--- config.mk ---
export PLATFORM = asap7
export DESIGN_NAME = conv_sequencer
export DESIGN_NICKNAME = d
export VERILOG_FILES = /design/src/rtl/conv_seq_pkg.sv /design/src/rtl/conv_seq_timer.sv /design/src/rtl/conv_sequencer.sv
export SDC_FILE = /design/constraint.sdc
export NUM_CORES = 1
export LEC_CHECK = 0
export BUFFER_PORTS_ARGS = -buffer_cell BUFx2_ASAP7_75t_R
export CAP_MARGIN = 20
export CORE_MARGIN = 1.5
export CORE_UTILIZATION = 30
export CORNER = BC
export DETAILED_ROUTE_END_ITERATION = 7
export GPL_TIMING_DRIVEN = 0
export PLACE_DENSITY = 0.6
export SLEW_MARGIN = 30
export SYNTH_ARGS = -nofsm -noshare
export SYNTH_HDL_FRONTEND = slang
export SYNTH_SLANG_ARGS = --single-unit
--- constraint.sdc ---
# times in ps, capacitances in fF
create_clock -name clk -period 243 [get_ports clk]
set_clock_uncertainty 20 [all_clocks]
set_input_delay 12.15 -clock clk [delete_from_list [all_inputs] [get_ports clk]]
set_output_delay 12.15 -clock clk [all_outputs]
set_load 10 [all_outputs]
--- src/rtl/conv_seq_pkg.sv ---
// conv_seq_pkg: shared types and constants for the conversion job sequencer.
//   seq_state_t   - sequencer FSM states
//   Def*          - default memory map and timing constants
//   pack_result() - assembles the 16-bit float from sign and 15-bit core result
package conv_seq_pkg;

   typedef enum logic [3:0] {
      StIdle,
      StLdHi,
      StLdLo,
      StLdSgn,
      StHold,
      StRun,
      StRdHi,
      StRdLo,
      StOut
   } seq_state_t;

   localparam int unsigned DefOpndAddr      = 128;
   localparam int unsigned DefResAddr       = 131;
   localparam int unsigned DefResetCycles   = 2;
   localparam int unsigned DefTimeoutCycles = 4096;

   // The sign is whatever the core left in bit 7 of the result high byte.
   function automatic logic [15:0] pack_result(input logic sign, input logic [14:0] mag);
      return {sign, mag};
   endfunction

endpackage

--- src/rtl/conv_seq_timer.sv ---
// conv_seq_timer: clearable up-counter with terminal-count flag.
//   clk, reset - clock and synchronous active-high reset
//   clr        - synchronous clear (wins over en)
//   en         - count enable
//   limit      - terminal count is reached when count == limit-1 and en is high
//   count      - current count
//   tc         - terminal-count flag
module conv_seq_timer #(
   parameter int unsigned Width = 13
) (
   input  logic             clk,
   input  logic             reset,
   input  logic             clr,
   input  logic             en,
   input  logic [Width-1:0] limit,
   output logic [Width-1:0] count,
   output logic             tc
);

   logic [Width-1:0] count_q;

   always_ff @(posedge clk) begin
      if (reset || clr) begin
         count_q <= '0;
      end else if (en) begin
         count_q <= count_q + 1'b1;
      end
   end

   assign count = count_q;
   assign tc    = en && (count_q == (limit - 1'b1));

endmodule

--- src/rtl/conv_sequencer.sv ---
// conv_sequencer: runs the 9-bit core through one integer-to-float conversion per job.
//   clk, reset              - clock, synchronous active-high reset
//   job_valid/ready/data    - 16-bit signed-magnitude job input handshake
//   res_valid/ready/data    - 16-bit float result handshake; res_timeout flags an aborted run
//   core_reset, core_done   - core reset control and completion flag
//   mem_own, mem_addr, mem_wen, mem_wdata, mem_rdata - data-memory port while core is parked
//   jobs_done, timeouts     - completed-job (wrapping) and timed-out-job (saturating) counters
module conv_sequencer
   import conv_seq_pkg::*;
#(
   parameter int unsigned OPND_ADDR      = DefOpndAddr,
   parameter int unsigned RES_ADDR       = DefResAddr,
   parameter int unsigned RESET_CYCLES   = DefResetCycles,
   parameter int unsigned TIMEOUT_CYCLES = DefTimeoutCycles
) (
   input  logic        clk,
   input  logic        reset,
   input  logic        job_valid,
   output logic        job_ready,
   input  logic [15:0] job_data,
   output logic        res_valid,
   input  logic        res_ready,
   output logic [15:0] res_data,
   output logic        res_timeout,
   output logic        core_reset,
   input  logic        core_done,
   output logic        mem_own,
   output logic [7:0]  mem_addr,
   output logic        mem_wen,
   output logic [7:0]  mem_wdata,
   input  logic [7:0]  mem_rdata,
   output logic [15:0] jobs_done,
   output logic [7:0]  timeouts
);

   localparam int unsigned TW = $clog2(TIMEOUT_CYCLES + 1);

   localparam logic [7:0] OpndHiAddr = 8'(OPND_ADDR);
   localparam logic [7:0] OpndLoAddr = 8'(OPND_ADDR + 1);
   localparam logic [7:0] ResHiAddr  = 8'(RES_ADDR);
   localparam logic [7:0] ResLoAddr  = 8'(RES_ADDR + 1);

   seq_state_t state_q, state_d;
   logic [15:0] job_q, job_d;
   logic [15:0] res_data_q, res_data_d;
   logic        res_timeout_q, res_timeout_d;
   logic [15:0] jobs_done_q, jobs_done_d;
   logic [7:0]  timeouts_q, timeouts_d;

   logic          tmr_clr, tmr_en, tmr_tc;
   logic [TW-1:0] tmr_limit, tmr_count;

   // Timer restarts on every state change, so it counts cycles spent in HOLD or RUN.
   assign tmr_clr   = (state_d != state_q);
   assign tmr_en    = (state_q == StHold) || (state_q == StRun);
   assign tmr_limit = (state_q == StRun) ? TW'(TIMEOUT_CYCLES) : TW'(RESET_CYCLES);

   conv_seq_timer #(
      .Width (TW)
   ) u_timer (
      .clk   (clk),
      .reset (reset),
      .clr   (tmr_clr),
      .en    (tmr_en),
      .limit (tmr_limit),
      .count (tmr_count),
      .tc    (tmr_tc)
   );

   always_ff @(posedge clk) begin
      if (reset) begin
         state_q       <= StIdle;
         job_q         <= '0;
         res_data_q    <= '0;
         res_timeout_q <= 1'b0;
         jobs_done_q   <= '0;
         timeouts_q    <= '0;
      end else begin
         state_q       <= state_d;
         job_q         <= job_d;
         res_data_q    <= res_data_d;
         res_timeout_q <= res_timeout_d;
         jobs_done_q   <= jobs_done_d;
         timeouts_q    <= timeouts_d;
      end
   end

   always_comb begin
      state_d       = state_q;
      job_d         = job_q;
      res_data_d    = res_data_q;
      res_timeout_d = res_timeout_q;
      jobs_done_d   = jobs_done_q;
      timeouts_d    = timeouts_q;
      job_ready     = 1'b0;
      res_valid     = 1'b0;
      core_reset    = 1'b1;
      mem_own       = 1'b1;
      mem_addr      = '0;
      mem_wen       = 1'b0;
      mem_wdata     = '0;

      unique case (state_q)
         StIdle: begin
            job_ready = 1'b1;
            if (job_valid) begin
               job_d   = job_data;
               state_d = StLdHi;
            end
         end
         StLdHi: begin
            mem_addr  = OpndHiAddr;
            mem_wen   = 1'b1;
            mem_wdata = job_q[15:8];
            state_d   = StLdLo;
         end
         StLdLo: begin
            mem_addr  = OpndLoAddr;
            mem_wen   = 1'b1;
            mem_wdata = job_q[7:0];
            state_d   = StLdSgn;
         end
         StLdSgn: begin
            mem_addr  = ResHiAddr;
            mem_wen   = 1'b1;
            mem_wdata = {job_q[15], 7'b0};
            state_d   = StHold;
         end
         StHold: begin
            if (tmr_tc) state_d = StRun;
         end
         StRun: begin
            core_reset = 1'b0;
            mem_own    = 1'b0;
            // A done seen in the first RUN cycle is left over from the previous run.
            if (core_done && (tmr_count != '0)) begin
               state_d = StRdHi;
            end else if (tmr_tc) begin
               res_timeout_d = 1'b1;
               res_data_d    = '0;
               if (timeouts_q != 8'hFF) timeouts_d = timeouts_q + 8'd1;
               state_d = StOut;
            end
         end
         StRdHi: begin
            mem_addr          = ResHiAddr;
            res_data_d[15:8]  = mem_rdata;
            res_timeout_d     = 1'b0;
            state_d           = StRdLo;
         end
         StRdLo: begin
            mem_addr    = ResLoAddr;
            res_data_d  = pack_result(res_data_q[15], {res_data_q[14:8], mem_rdata});
            jobs_done_d = jobs_done_q + 16'd1;
            state_d     = StOut;
         end
         StOut: begin
            res_valid = 1'b1;
            if (res_ready) state_d = StIdle;
         end
         default: state_d = StIdle;
      endcase
   end

   assign res_data    = res_data_q;
   assign res_timeout = res_timeout_q;
   assign jobs_done   = jobs_done_q;
   assign timeouts    = timeouts_q;

endmodule

# Word level (Yosys, flattened, before mapping)
# Cells that the tools add are included.
[totals] ff_bits=74 input_bits=29 output_inout_bits=62 word_cells=60
[classes] n_addsub=4 n_eq_ne=13 n_mux=20 n_bitwise=1 n_reduce_logical=14
[ops] op="4-bit case mux with 9 select lines" n=1
[ops] op="16-bit two-way mux" n=2
[ops] op="8-bit case mux with 2 select lines" n=2
[ops] op="8-bit case mux with 4 select lines" n=1
[ops] op="8-bit case mux with 3 select lines" n=1
[ops] op="4-bit two-way mux" n=5
[ops] op="16-bit by 1-bit adder with 16-bit output, second input constant" n=1
[ops] op="4-bit by 3-bit == test with 1-bit output, second input constant" n=4
[ops] op="13-bit by 1-bit adder with 13-bit output, second input constant" n=1
[ops] op="13-bit == test" n=1
[ops] op="13-bit two-way mux" n=1
[ops] op="13-bit nonzero test" n=1
[ops] op="13-bit by 1-bit subtractor with 13-bit output, second input constant" n=1
[ops] op="8-bit by 1-bit adder with 8-bit output, second input constant" n=1
[ops] op="4-bit by 2-bit == test with 1-bit output, second input constant" n=2
[ops] op="8-bit != test, second input constant" n=1
[ops] op="1-bit two-way mux" n=6
[ops] op="3-bit AND reduction" n=2
[ops] op="4-bit by 1-bit == test with 1-bit output, second input constant" n=1
[ops] op="4-bit == test, second input constant" n=1
[ops] op="4-bit zero test" n=1
[ops] op="2-bit != test, second input constant" n=2
[ops] op="4-bit != test" n=1
[ops] op="4-bit AND reduction" n=1
[ops] op="8 further kinds" n=11

# Depth between registers and ports, before layout
# Gate-level depths: netlist (run 1).
[depth] depth_word=10 mapped_depth=8

# By module
# A second synthesis (run 1) with hierarchy kept.
[hier_totals] hier_cells=470 area_unflattened_um2=59.691
[modules_own_cells] module="conv_sequencer" n_inst=1 cells_each=345 area_per_inst_um2=44.309 seq_area_each_um2=17.788
[modules_own_cells] module="conv_seq_timer" n_inst=1 cells_each=125 area_per_inst_um2=15.382 seq_area_each_um2=3.791

# Least setup slack after synthesis (run 1)
# No wires, ideal clock.
[synth_path] path_kind="register to register" from="reg state_q[0]" to="reg u_timer.count_q[10], in the netlist u_timer.count[10]" setup_ps=14.9 t_arrival_ps=218.2 t_required_ps=208.1 slack_ps=-10.1 stages_incl_launch_ff=8 n_path_buf=2 period_less_slack_ps=253.1 cell_sequence="DFFHQNx1 -> BUFx6f -> NAND2x1 -> NOR2x1 -> NAND2x1 -> OA211x2 -> BUFx2 -> AND5x1"
[synth_via] elab_chain_len=10
[synth_lines] item="start: declaration" line_no="conv_sequencer.sv:43" source="seq_state_t state_q, state_d;"
[synth_lines] item="start signal: assignment" line_no="conv_sequencer.sv:72" source="state_q <= StIdle;"
[synth_lines] item="start signal: assignment" line_no="conv_sequencer.sv:79" source="state_q <= state_d;"
[synth_lines] item="4-bit by 3-bit == test with 1-bit output" line_no="conv_sequencer.sv:55, conv_sequencer.sv:56, conv_sequencer.sv:103"
[synth_lines] item="13-bit two-way mux" line_no="conv_sequencer.sv:56" source="assign tmr_limit = (state_q == StRun) ? TW'(TIMEOUT_CYCLES) : TW'(RESET_CYCLES);"
[synth_lines] item="13-bit by 1-bit subtractor with 13-bit output" line_no="conv_seq_timer.sv:31" source="assign tc = en && (count_q == (limit - 1'b1));"
[synth_lines] item="13-bit == test" line_no="conv_seq_timer.sv:31"
[synth_lines] item="1-bit logical AND" line_no="conv_seq_timer.sv:31"
[synth_lines] item="4-bit two-way mux" line_no="conv_sequencer.sv:138" source="end else if (tmr_tc) begin"
[synth_lines] item="4-bit two-way mux" line_no="conv_sequencer.sv:136" source="if (core_done && (tmr_count != '0)) begin"
[synth_lines] item="4-bit case mux with 9 select lines" line_no="conv_sequencer.sv:103" source="unique case (state_q)"
[synth_lines] item="4-bit != test" line_no="conv_sequencer.sv:54" source="assign tmr_clr = (state_d != state_q);"
[synth_lines] item="1-bit logical OR" line_no="conv_seq_timer.sv:23" source="if (reset || clr) begin"
[synth_lines] item="end signal: assignment" line_no="conv_seq_timer.sv:26" source="count_q <= count_q + 1'b1;"
[synth_lines] item="end: declaration" line_no="conv_seq_timer.sv:20" source="logic [Width-1:0] count_q;"
# Parallel ways exist; a longest one is shown, timed or not.
# A chain may end at the register's enable or synchronous reset.

# Worst setup path after layout (run 1)
[layout_path] from="reg state_q[0]" to="reg u_timer.count_q[9], in the netlist u_timer.count[9]"
# Same word-level chain as after synthesis.

==> key figures, run 1 <==
Outcome
  – Status: finished, final reports clean

Layout
  – Antenna diodes: 0
  – Register area: between 20 and 25 sq um
  – Post-route design area: 76.4 sq um
  – Synth-to-Final Area Change: 39.3%
  – Nets: around 670
  – Fraction of layout instances using a drive strength above 1: 0.517
  – Multi-input gate area: between 20 and 30 sq um
  – Filler Cells Inserted: about 900
  – Final core occ: 0.428

Clock tree
  – Worst-skew pair later-pin latency: 48 ps
  – CTS tree: built
  – Clk sinks: between 70 and 80
  – CTS buffer count: 9
  – Worst-path clk slew: ~18 ps
  – Clock Tree Root: BUFx4
  – CTS H-Tree Depth: 3
  – Clk buf depth: 2

Detailed routing
  – Drc violations: 0
  – DR iter-0 viols: between 80 and 90
  – Vias: ~4.7k
  – Final ANT Viol Nets: 0
  – Wire length per cell: roughly 1.9 um
  – Total wire length: 1400 um
  – Via density: roughly 6.4
  – DR pass1 iterations: 4

Min path
  – Hold Path Stages: 5
  – Hold Startpoint: job_valid
  – WHS Endpoint: job_q[1]
  – Hold crit path type: input port to register

Floorplanning
  – Die ar.: about 270 sq um
  – Core Rows: a little under 50
  – Die Span Y: roughly 17 um
  – DIE WIDTH: 16.5 um
  – Io pins: 91
  – Core ar.: around 180 sq um
  – Initial Utilization: 0.307

Critical path
  – Critical path's slowest cell: DFFHQNx1
  – Worst r2r src: state_q[0]
  – R2r setup slk: 1 ps
  – Kind of critical path: register to register
  – Setup crit start kind: register
  – Crit-path most repeated cell: BUFx6f
  – Top delay family on crit path: simple AND/OR/NAND/NOR gates
  – Worst Path Max Fanout: 10
  – WP buf/inv: 4
  – Critical Path RT: roughly 270 ps
  – Slowest stage delay, CP: between 30 and 40 ps
  – Crit end category: register
  – CP arrival: 268 ps
  – FF-to-FF End: u_timer.count[9]
  – FF-to-FF path depth: 8
  – Critical Path, Cell by Cell: BUFx6f > INVx5 > AND4x2 > INVx4 > OR5x1 > AO32x1 > BUFx6f > AND5x1

STA
  – Final setup violation count: 0
  – Sum Neg Setup Slack: 0 ps
  – Final Critical Period: around 240 ps
  – RSZ-0062 raised after global routing: true
  – Pins over their slew limit: 0
  – Fmax: between 4000 and 5000 MHz
  – Slew Limit Headroom: 0.845
  – Final period util: 0.995
  – Hold Violations, Final: 0
  – Setup WS post-layout: ~1.1 ps
  – Worst-Margin Slew: 49.7 ps

Power and ir drop
  – Seq pwr share: 0.424
  – LEAKAGE: a little over 50 nW
  – P_sw: around 0.00032 W
  – Gate power share: 0.218
  – PwrDens: around 15,000 nW/um^2
  – Clk pwr share: 0.357
  – Switch share: 0.275
  – Cell Int Power: ~0.00085 W
  – VDD IR max: between 3 and 4 mV
  – Pwr Total: 0.00117 W

Synthesis
  – Yosys warns: 1
  – Synth unique cells: 32
  – FF+latch count, synth: 74
  – Synthesized area per cell: approximately 0.13 sq um
  – Synthesized area: between 50 and 60 sq um
  – Post-synthesis sequential area ratio: 0.393
  – Cells after Synth: about 420

Placed design
  – DP Area: between 60 and 70 sq um
  – Routability Congestion: about 0.56
  – Hpwl dp: slightly below 1000 um
  – DP Worst Slack: -9.59 ps
  – PortBufs: 85

GRT
  – Global-route wire length before repair: ~2200 um
  – Total GRT Usage: 0.0635
  – Largest net degree at the start of global routing: 13
  – Number of global-route vias before repair: approximately 4.6k
  – GRT overflow: 0

Run
  – Max Cap Viol: 0
-- worst reg2reg max path, stage delays in order (launching register included) --
cell	delay, ps
DFFHQNx1	39
BUFx6f	19
INVx5	11
AND4x2	34
INVx4	11
OR5x1	36
AO32x1	31
BUFx6f	20
AND5x1	20
-- through the flow --
step | hold slack, ps | std cells
2_1_floorplan | -2.68 | 421
3_3_place_gp | 11.5 | 604
3_5_place_dp | 11.8 | 604
4_1_cts | 0.0504 | 728
5_1_grt | 1.12 | 740
6_report | 1.73 | 740
-- metal layers --
layer  global-route usage  routed length (um)  vias up  share of wire
M1                      -                   -     1898              -
M2                  0.137                 547     2509           0.39
M3                  0.131                 682      252           0.49
M4                 0.0226                 116       61          0.083
M5                 0.0175                  56        0          0.040
M6                      0                   0        0              0
M7                      0                   0        -              0
-- cell families after synthesis --
kind of cell,Yosys count,synth area share
AND/OR/NAND/NOR,155,0.270
buffers and inverters,89,0.0978
AO/OA/AOI/OAI,82,0.188
flip-flops,74,0.393
XOR/XNOR,17,0.0500
other,1,0.000797
-- flip-flops by register name, indices dropped and copies added (netlist names) --
name and count:
timeouts 8, state_q 4, res_timeout 1, res_data 16, job_q 16, jobs_done 16, u_timer.count 13
-- worst max-delay path by stage --
stage	cells after the start	slack, ps	from	end
2_1_floorplan	6	2	state_q[3]	u_timer.count[7]
3_3_place_gp	6	-10	state_q[3]	u_timer.count[7]
3_5_place_dp	6	-10	state_q[3]	u_timer.count[7]
4_1_cts	6	0.4	state_q[1]	mem_wdata[1]
5_1_grt	8	-4	state_q[0]	u_timer.count[10]
6_report	8	1	state_q[0]	u_timer.count[9]
-- layout make-up --
cell class,count,share of cell area
plain buffers,36,0.0422
inverters,53,0.0322
flip-flops and latches,74,0.283
clock inverters,1,0.000954
multi-input cells,254,0.366
clock buffers,15,0.0300
tie cells,4,0.00229
well taps,98,0.0374
repair buffers,205,0.205
-- cell usage after synthesis, drive strengths merged --
master	instances	area share
OA211	21	0.045
AOI21	16	0.034
BUF	36	0.054
NAND3	2	0.0058
AND4	9	0.017
NOR2	20	0.032
AO21	4	0.0064
TIELO	1	0.00080
AND2	9	0.014
AO31	6	0.026
AO32	9	0.019
NAND2	30	0.048
XNOR2	10	0.029
AND5	15	0.032
OA21	5	0.0093
OAI21	13	0.028
OR2	6	0.0096
XOR2	7	0.020
OR5	13	0.028
AOI211	1	0.0032
OAI22	7	0.019
DFFHQN	74	0.39
OR4	9	0.017
OR3	26	0.041
INV	53	0.044
AND3	16	0.026
-- layout by cell type, fill, tap and decap left out, types with 13 or more instances in the layout --
cell,synthesis,routed
AND5x1,15,15
BUFx2,30,208
AOI21x1,16,16
BUFx6f,4,14
OR5x1,13,13
NOR2x1,20,19
BUFx3,2,17
NAND2x1,30,29
OA211x2,21,21
OAI21x1,13,13
INVx1,51,49
DFFHQNx1,74,70
AND3x1,16,16
OR3x1,26,26
-- power groups by stage --
| stage | sequential, W | combinational (W) | clock, W |
|---|---|---|---|
| 2_1_floorplan | 0.000512 | 0.000154 | 0 |
| 3_3_place_gp | 0.000513 | 0.000191 | 0 |
| 3_5_place_dp | 0.000513 | 0.000192 | 0 |
| 4_1_cts | 0.000496 | 0.000240 | 0.000425 |
| 5_1_grt | 0.000497 | 0.000265 | 0.000439 |
| 6_report | 0.000496 | 0.000255 | 0.000418 |
-- timing repair --
action                                  CTS  global route
hold endpoints to repair                 42             0
hold buffers                            105             0
setup buffers                             3            11
endpoints found under the setup margin   14            31
gates resized for setup                  14            28
pin swaps                                 0             4
cloned                                    0             1
(Power assumes the default switching activity.)
==> run 2: changes to the inputs <==
- PLACE_DENSITY: 0.6 -> 0.59
- clock period: 243 -> 290 ps (I/O delays scaled with it)
==> run 2 against run 1 <==
Against the previous run:
- global-route usage is essentially flat
- flip-flop and latch count is the same
- first-iteration DRC count grew 12%
- combinational power shrank 22%
- highest routed layer unchanged
==> key figures, run 2 (synthesis results as in run 1) <==
STA
  – Final period util: 0.888
  – Pins over their slew limit: 0
  – RSZ-0062 raised after global routing: false
  – Sum Neg Setup Slack: 0 ps
  – Hold Slack: roughly 7.1 ps
  – Final setup violation count: 0
  – Fmax: roughly 3900 MHz
  – Worst-Margin Slew: between 40 and 50 ps
  – Slew Limit Headroom: 0.845
  – Hold Violations, Final: 0
  – Final Critical Period: roughly 260 ps

Floorplanning
  – Core Rows: 49
  – Die Span Y: about 17 um
  – Die ar.: approximately 270 sq um
  – Initial Utilization: 0.307
  – Io pins: slightly above 90
  – Core ar.: around 180 sq um
  – DIE WIDTH: 16.5 um

Layout
  – Most frequent cells in the layout: 228 x BUFx2, 74 x DFFHQNx1, 51 x INVx1
  – Filler Cells Inserted: roughly 850
  – Synth-to-Final Area Change: 35.9%
  – Multi-input gate area: ~28 sq um
  – Fraction of layout instances using a drive strength above 1: 0.498
  – Fin cells: between 700 and 800
  – Register area: between 20 and 25 sq um
  – Antenna diodes: 0
  – Commonest non-fill, non-tap cell in the layout: BUFx2
  – Nets: 659

Detailed routing
  – Via density: around 6.4
  – M3 WL post-DR: a little under 700 um
  – WL M4: between 100 and 150 um
  – Final ANT Viol Nets: 0
  – Total wire length: 1400 um
  – WL M2: ~560 um
  – Top sig layer: M5
  – Wire length per cell: about 1.9 um
  – DR iter-0 viols: 95
  – Vias: 4,678
  – DR pass1 iterations: 4
  – Drc violations: 0

Power and ir drop
  – LEAKAGE: between 40 and 50 nW
  – VDD IR max: roughly 4.6 mV
  – PwrDens: between 10,000 and 15,000 nW/um^2

Clock tree
  – Clk sinks: 74
  – Worst-skew pair later-pin latency: just under 50 ps
  – CTS tree: built
  – Worst-path clk slew: between 20 and 25 ps
  – CTS buffer count: 9
  – Clk buf depth: 2
  – CTS H-Tree Depth: 3
  – Clock Tree Root: BUFx4

Critical path
  – Critical Path, Cell by Cell: BUFx2 > AND4x1 > BUFx2 > BUFx2
  – CP arrival: approximately 220 ps
  – Kind of critical path: register to output pin
  – Critical Path RT: roughly 260 ps
  – Slowest stage delay, CP: just over 50 ps
  – R2r setup slk: approximately 34 ps
  – Worst Path Max Fanout: 10
  – Crit end category: output pin
  – Critical path's slowest cell: DFFHQNx1
  – Crit-path most repeated cell: BUFx2
  – Setup crit start kind: register

Placed design
  – PortBufs: 85
  – Routability Congestion: about 0.56
  – Placed cell count: roughly 600
  – Hpwl dp: 988 um

GRT
  – Number of global-route vias before repair: 4,543
  – Total GRT Usage: 0.0635
  – GRT overflow: 0
  – Largest net degree at the start of global routing: 15
  – Global-route wire length before repair: roughly 2200 um

Outcome
  – Status: finished, final reports clean

Min path
  – Hold crit path type: input port to register

Run
  – Max Cap Viol: 0
-- run 2: final cells by class --
| type | instances | share of cell area |
|---|---|---|
| Sequential cell | 74 | 0.289 |
| Timing Repair Buffer | 198 | 0.194 |
| Multi-Input combinational cell | 254 | 0.374 |
| Tie cell | 4 | 0.00235 |
| Inverter | 53 | 0.0325 |
| Tap cell | 98 | 0.0383 |
| Clock inverter | 5 | 0.00645 |
| Buffer | 36 | 0.0395 |
| Clock buffer | 11 | 0.0241 |
-- run 2: stage by stage --
stage | setup slack [ps] | utilization | area, sq um | power [W]
floorplan | 36.9 | - | 55.0 | 0.000557
global placement | 37.0 | 0.359 | 64.0 | 0.000589
detailed placement | 37.6 | 0.359 | 64.0 | 0.000590
CTS | 31.9 | 0.417 | 74.5 | 0.000958
global route | 23.0 | 0.417 | 74.6 | 0.000978
finish | 32.5 | 0.417 | 74.6 | 0.000954
-- run 2: critical path, delay by kind of cell (launching register included) --
family / cells / cell delay (ps)
buffers and inverters: 3 / 87
DFF: 1 / 51
and+or+nand+nor: 1 / 32
-- run 2: where the power goes --
part           internal (W)  switching, W  leakage (nW)
Sequential         0.000403     0.0000116          12.1
Clock              0.000178      0.000163          1.97
Combinational     0.0000870      0.000111          32.8
Total              0.000669      0.000285          47.0
-- run 2: per-layer routing --
metal  vias to the layer above  global-route usage
M7                           -                   0
M6                           0                   0
M5                           0              0.0216
M4                          67              0.0209
M3                         225               0.129
M2                        2502               0.137
M1                        1884                   -
-- run 2: repair_timing --
action                                 4_1_cts  5_1_grt
endpoints found under the hold margin       42        1
hold buffers                               112        1
setup buffers                                0        0
gates resized for setup                      0        0
-- run 2: final timing paths --
check,cells past startpoint,to,start
worst max-delay path,4,mem_addr[2],state_q[3]
worst min-delay path,7,state_q[0],core_done
worst max register to register,6,u_timer.count[7],state_q[3]
worst min register to register,1,jobs_done[10],jobs_done[10]
==> run 3: changes to the inputs <==
- BUFFER_PORTS_ARGS: -buffer_cell BUFx2_ASAP7_75t_R -> -buffer_cell BUFx4_ASAP7_75t_R
- HOLD_SLACK_MARGIN: default -> 10.0
==> run 3 against run 2 <==
Against the previous run:
- worst hold slack better by 6.4 ps
- critical path type unchanged
- clock power is 18% higher
- highest routed layer unchanged
- non-clock buffer count is 2 higher
- critical path depth stayed put
==> key figures, run 3 (synthesis results as in run 1) <==
Critical path
  – R2r setup slk: between 30 and 40 ps
  – FF-to-FF path depth: 6
  – Crit-path most repeated cell: BUFx2
  – Crit. path cell count: 4
  – Crit end category: output pin
  – Kind of critical path: register to output pin
  – Slowest stage delay, CP: 51 ps
  – FF-to-FF End: u_timer.count[7]
  – WP buf/inv: 3
  – Critical Path, Cell by Cell: BUFx2 > AND4x1 > BUFx2 > BUFx4
  – Worst r2r src: state_q[3]
  – CP arrival: between 200 and 250 ps
  – Critical path's slowest cell: DFFHQNx1
  – Top delay family on crit path: buffers and inverters
  – Worst Path Max Fanout: 10
  – Setup crit start kind: register
  – Critical Path RT: between 200 and 300 ps

Clock tree
  – Setup Fix Bufs, Post-CTS: 0
  – CTS buffer count: 9
  – Post-cts hold buffer count: about 120
  – Clk sinks: 74
  – Clk buf depth: 2
  – Worst-path clk slew: around 20 ps
  – Resized cells post-CTS: 0
  – CTS tree: built
  – Clock Tree Root: BUFx4
  – Worst-skew pair later-pin latency: approximately 49 ps
  – CTS H-Tree Depth: 3

Floorplanning
  – Core ar.: roughly 180 sq um
  – Initial Utilization: 0.307
  – Die ar.: ~270 sq um
  – DIE WIDTH: 16.5 um
  – Core Rows: 49
  – Die Span Y: roughly 17 um
  – Io pins: 91

Outcome
  – Status: finished, final reports clean

STA
  – Final Critical Period: ~260 ps
  – Hold Violations, Final: 0
  – Fmax: ~3900 MHz
  – Worst-Margin Slew: 51.1 ps
  – Final setup violation count: 0
  – Pins over their slew limit: 0
  – Slew Limit Headroom: 0.840
  – Setup WS post-layout: 32.4 ps
  – Sum Neg Setup Slack: 0 ps
  – Final period util: 0.888
  – RSZ-0062 raised after global routing: false

Min path
  – Hold Path Stages: 6
  – Hold Startpoint: res_ready
  – Hold crit path type: input port to register
  – WHS Endpoint: state_q[3]

Detailed routing
  – M3 WL post-DR: roughly 700 um
  – Wire length per cell: approximately 1.9 um
  – WL M2: about 540 um
  – WL M4: around 110 um
  – Drc violations: 0
  – DR iter-0 viols: between 100 and 150
  – Total wire length: 1390 um
  – Vias: roughly 4.7k
  – Final ANT Viol Nets: 0
  – DR pass1 iterations: 4
  – Via density: ~6.4

GRT
  – Total GRT Usage: 0.0636
  – Largest net degree at the start of global routing: 14
  – Number of global-route vias before repair: 4,609
  – GRT overflow: 0
  – Global-route wire length before repair: 2200 um

Power and ir drop
  – PwrDens: approximately 13,000 nW/um^2
  – VDD IR max: 3.38 mV
  – LEAKAGE: about 51 nW

Layout
  – Antenna diodes: 0
  – Fin cells: 735
  – Nets: 661
  – Synth-to-Final Area Change: 41.6%
  – Fraction of layout instances using a drive strength above 1: 0.499
  – Commonest non-fill, non-tap cell in the layout: BUFx2
  – Most frequent cells in the layout: 145 x BUFx2, 94 x BUFx4, 74 x DFFHQNx1

Placed design
  – Placed cell count: just over 600
  – DP Worst Slack: ~38 ps
  – PortBufs: 85
  – Routability Congestion: roughly 0.56
  – Hpwl dp: slightly below 1000 um

Run
  – Max Cap Viol: 0
[run 3: cell types whose count changed in the layout (fill, tap and decap cells not counted)]
cell,before,now
BUFx12,0,1
BUFx4f,0,1
BUFx24,2,3
BUFx4,9,94
INVx3,2,1
BUFx2,228,145
INVx6,2,0
[run 3: layout make-up]
cell class | instances | area [sq um]
tie cells | 4 | 0.175
repair buffers | 200 | 17.1
flip-flops and latches | 74 | 21.6
plain buffers | 36 | 2.95
clock buffers | 14 | 2.58
clock inverters | 2 | 0.175
well taps | 98 | 2.86
inverters | 53 | 2.42
multi-input cells | 254 | 27.9
fillers | 878 | 101
[run 3: how the worst max path moves through the flow]
stage,start,to
2_1_floorplan,state_q[0],u_timer.count[10]
3_3_place_gp,state_q[3],u_timer.count[7]
3_5_place_dp,state_q[3],u_timer.count[7]
4_1_cts,state_q[3],mem_addr[2]
5_1_grt,state_q[3],mem_addr[2]
6_report,state_q[3],mem_addr[2]
[run 3: layer usage]
layer | track usage | part of all wire | vias up
M7 | 0 | 0 | -
M6 | 0 | 0 | 0
M5 | 0.0193 | 0.037 | 0
M4 | 0.0231 | 0.079 | 66
M3 | 0.132 | 0.50 | 237
M2 | 0.134 | 0.39 | 2487
M1 | - | - | 1888
[run 3: worst min-delay path, cell delays in order]
cell and delay [ps]:
BUFx2 10, BUFx4 16, BUFx2 12, INVx1 7
AO21x1 18, OA21x2 17
[run 3: per-stage QoR]
stage | hold slack (ps) | util | area (sq um) | total power, W
3_3_place_gp | 18.2 | 0.372 | 66.5 | 0.000600
4_1_cts | 10.3 | 0.435 | 77.7 | 0.00103
6_report | 13.5 | 0.435 | 77.7 | 0.00103
2_1_floorplan | -0.329 | - | 55.0 | 0.000557
3_5_place_dp | 18.4 | 0.372 | 66.5 | 0.000600
5_1_grt | 11.3 | 0.435 | 77.7 | 0.00105
[run 3: power by group]
part	switching (W)	internal, W
Sequential	0.0000116	0.000403
Combinational	0.000110	0.0000980
Clock	0.000155	0.000247
Total	0.000277	0.000748
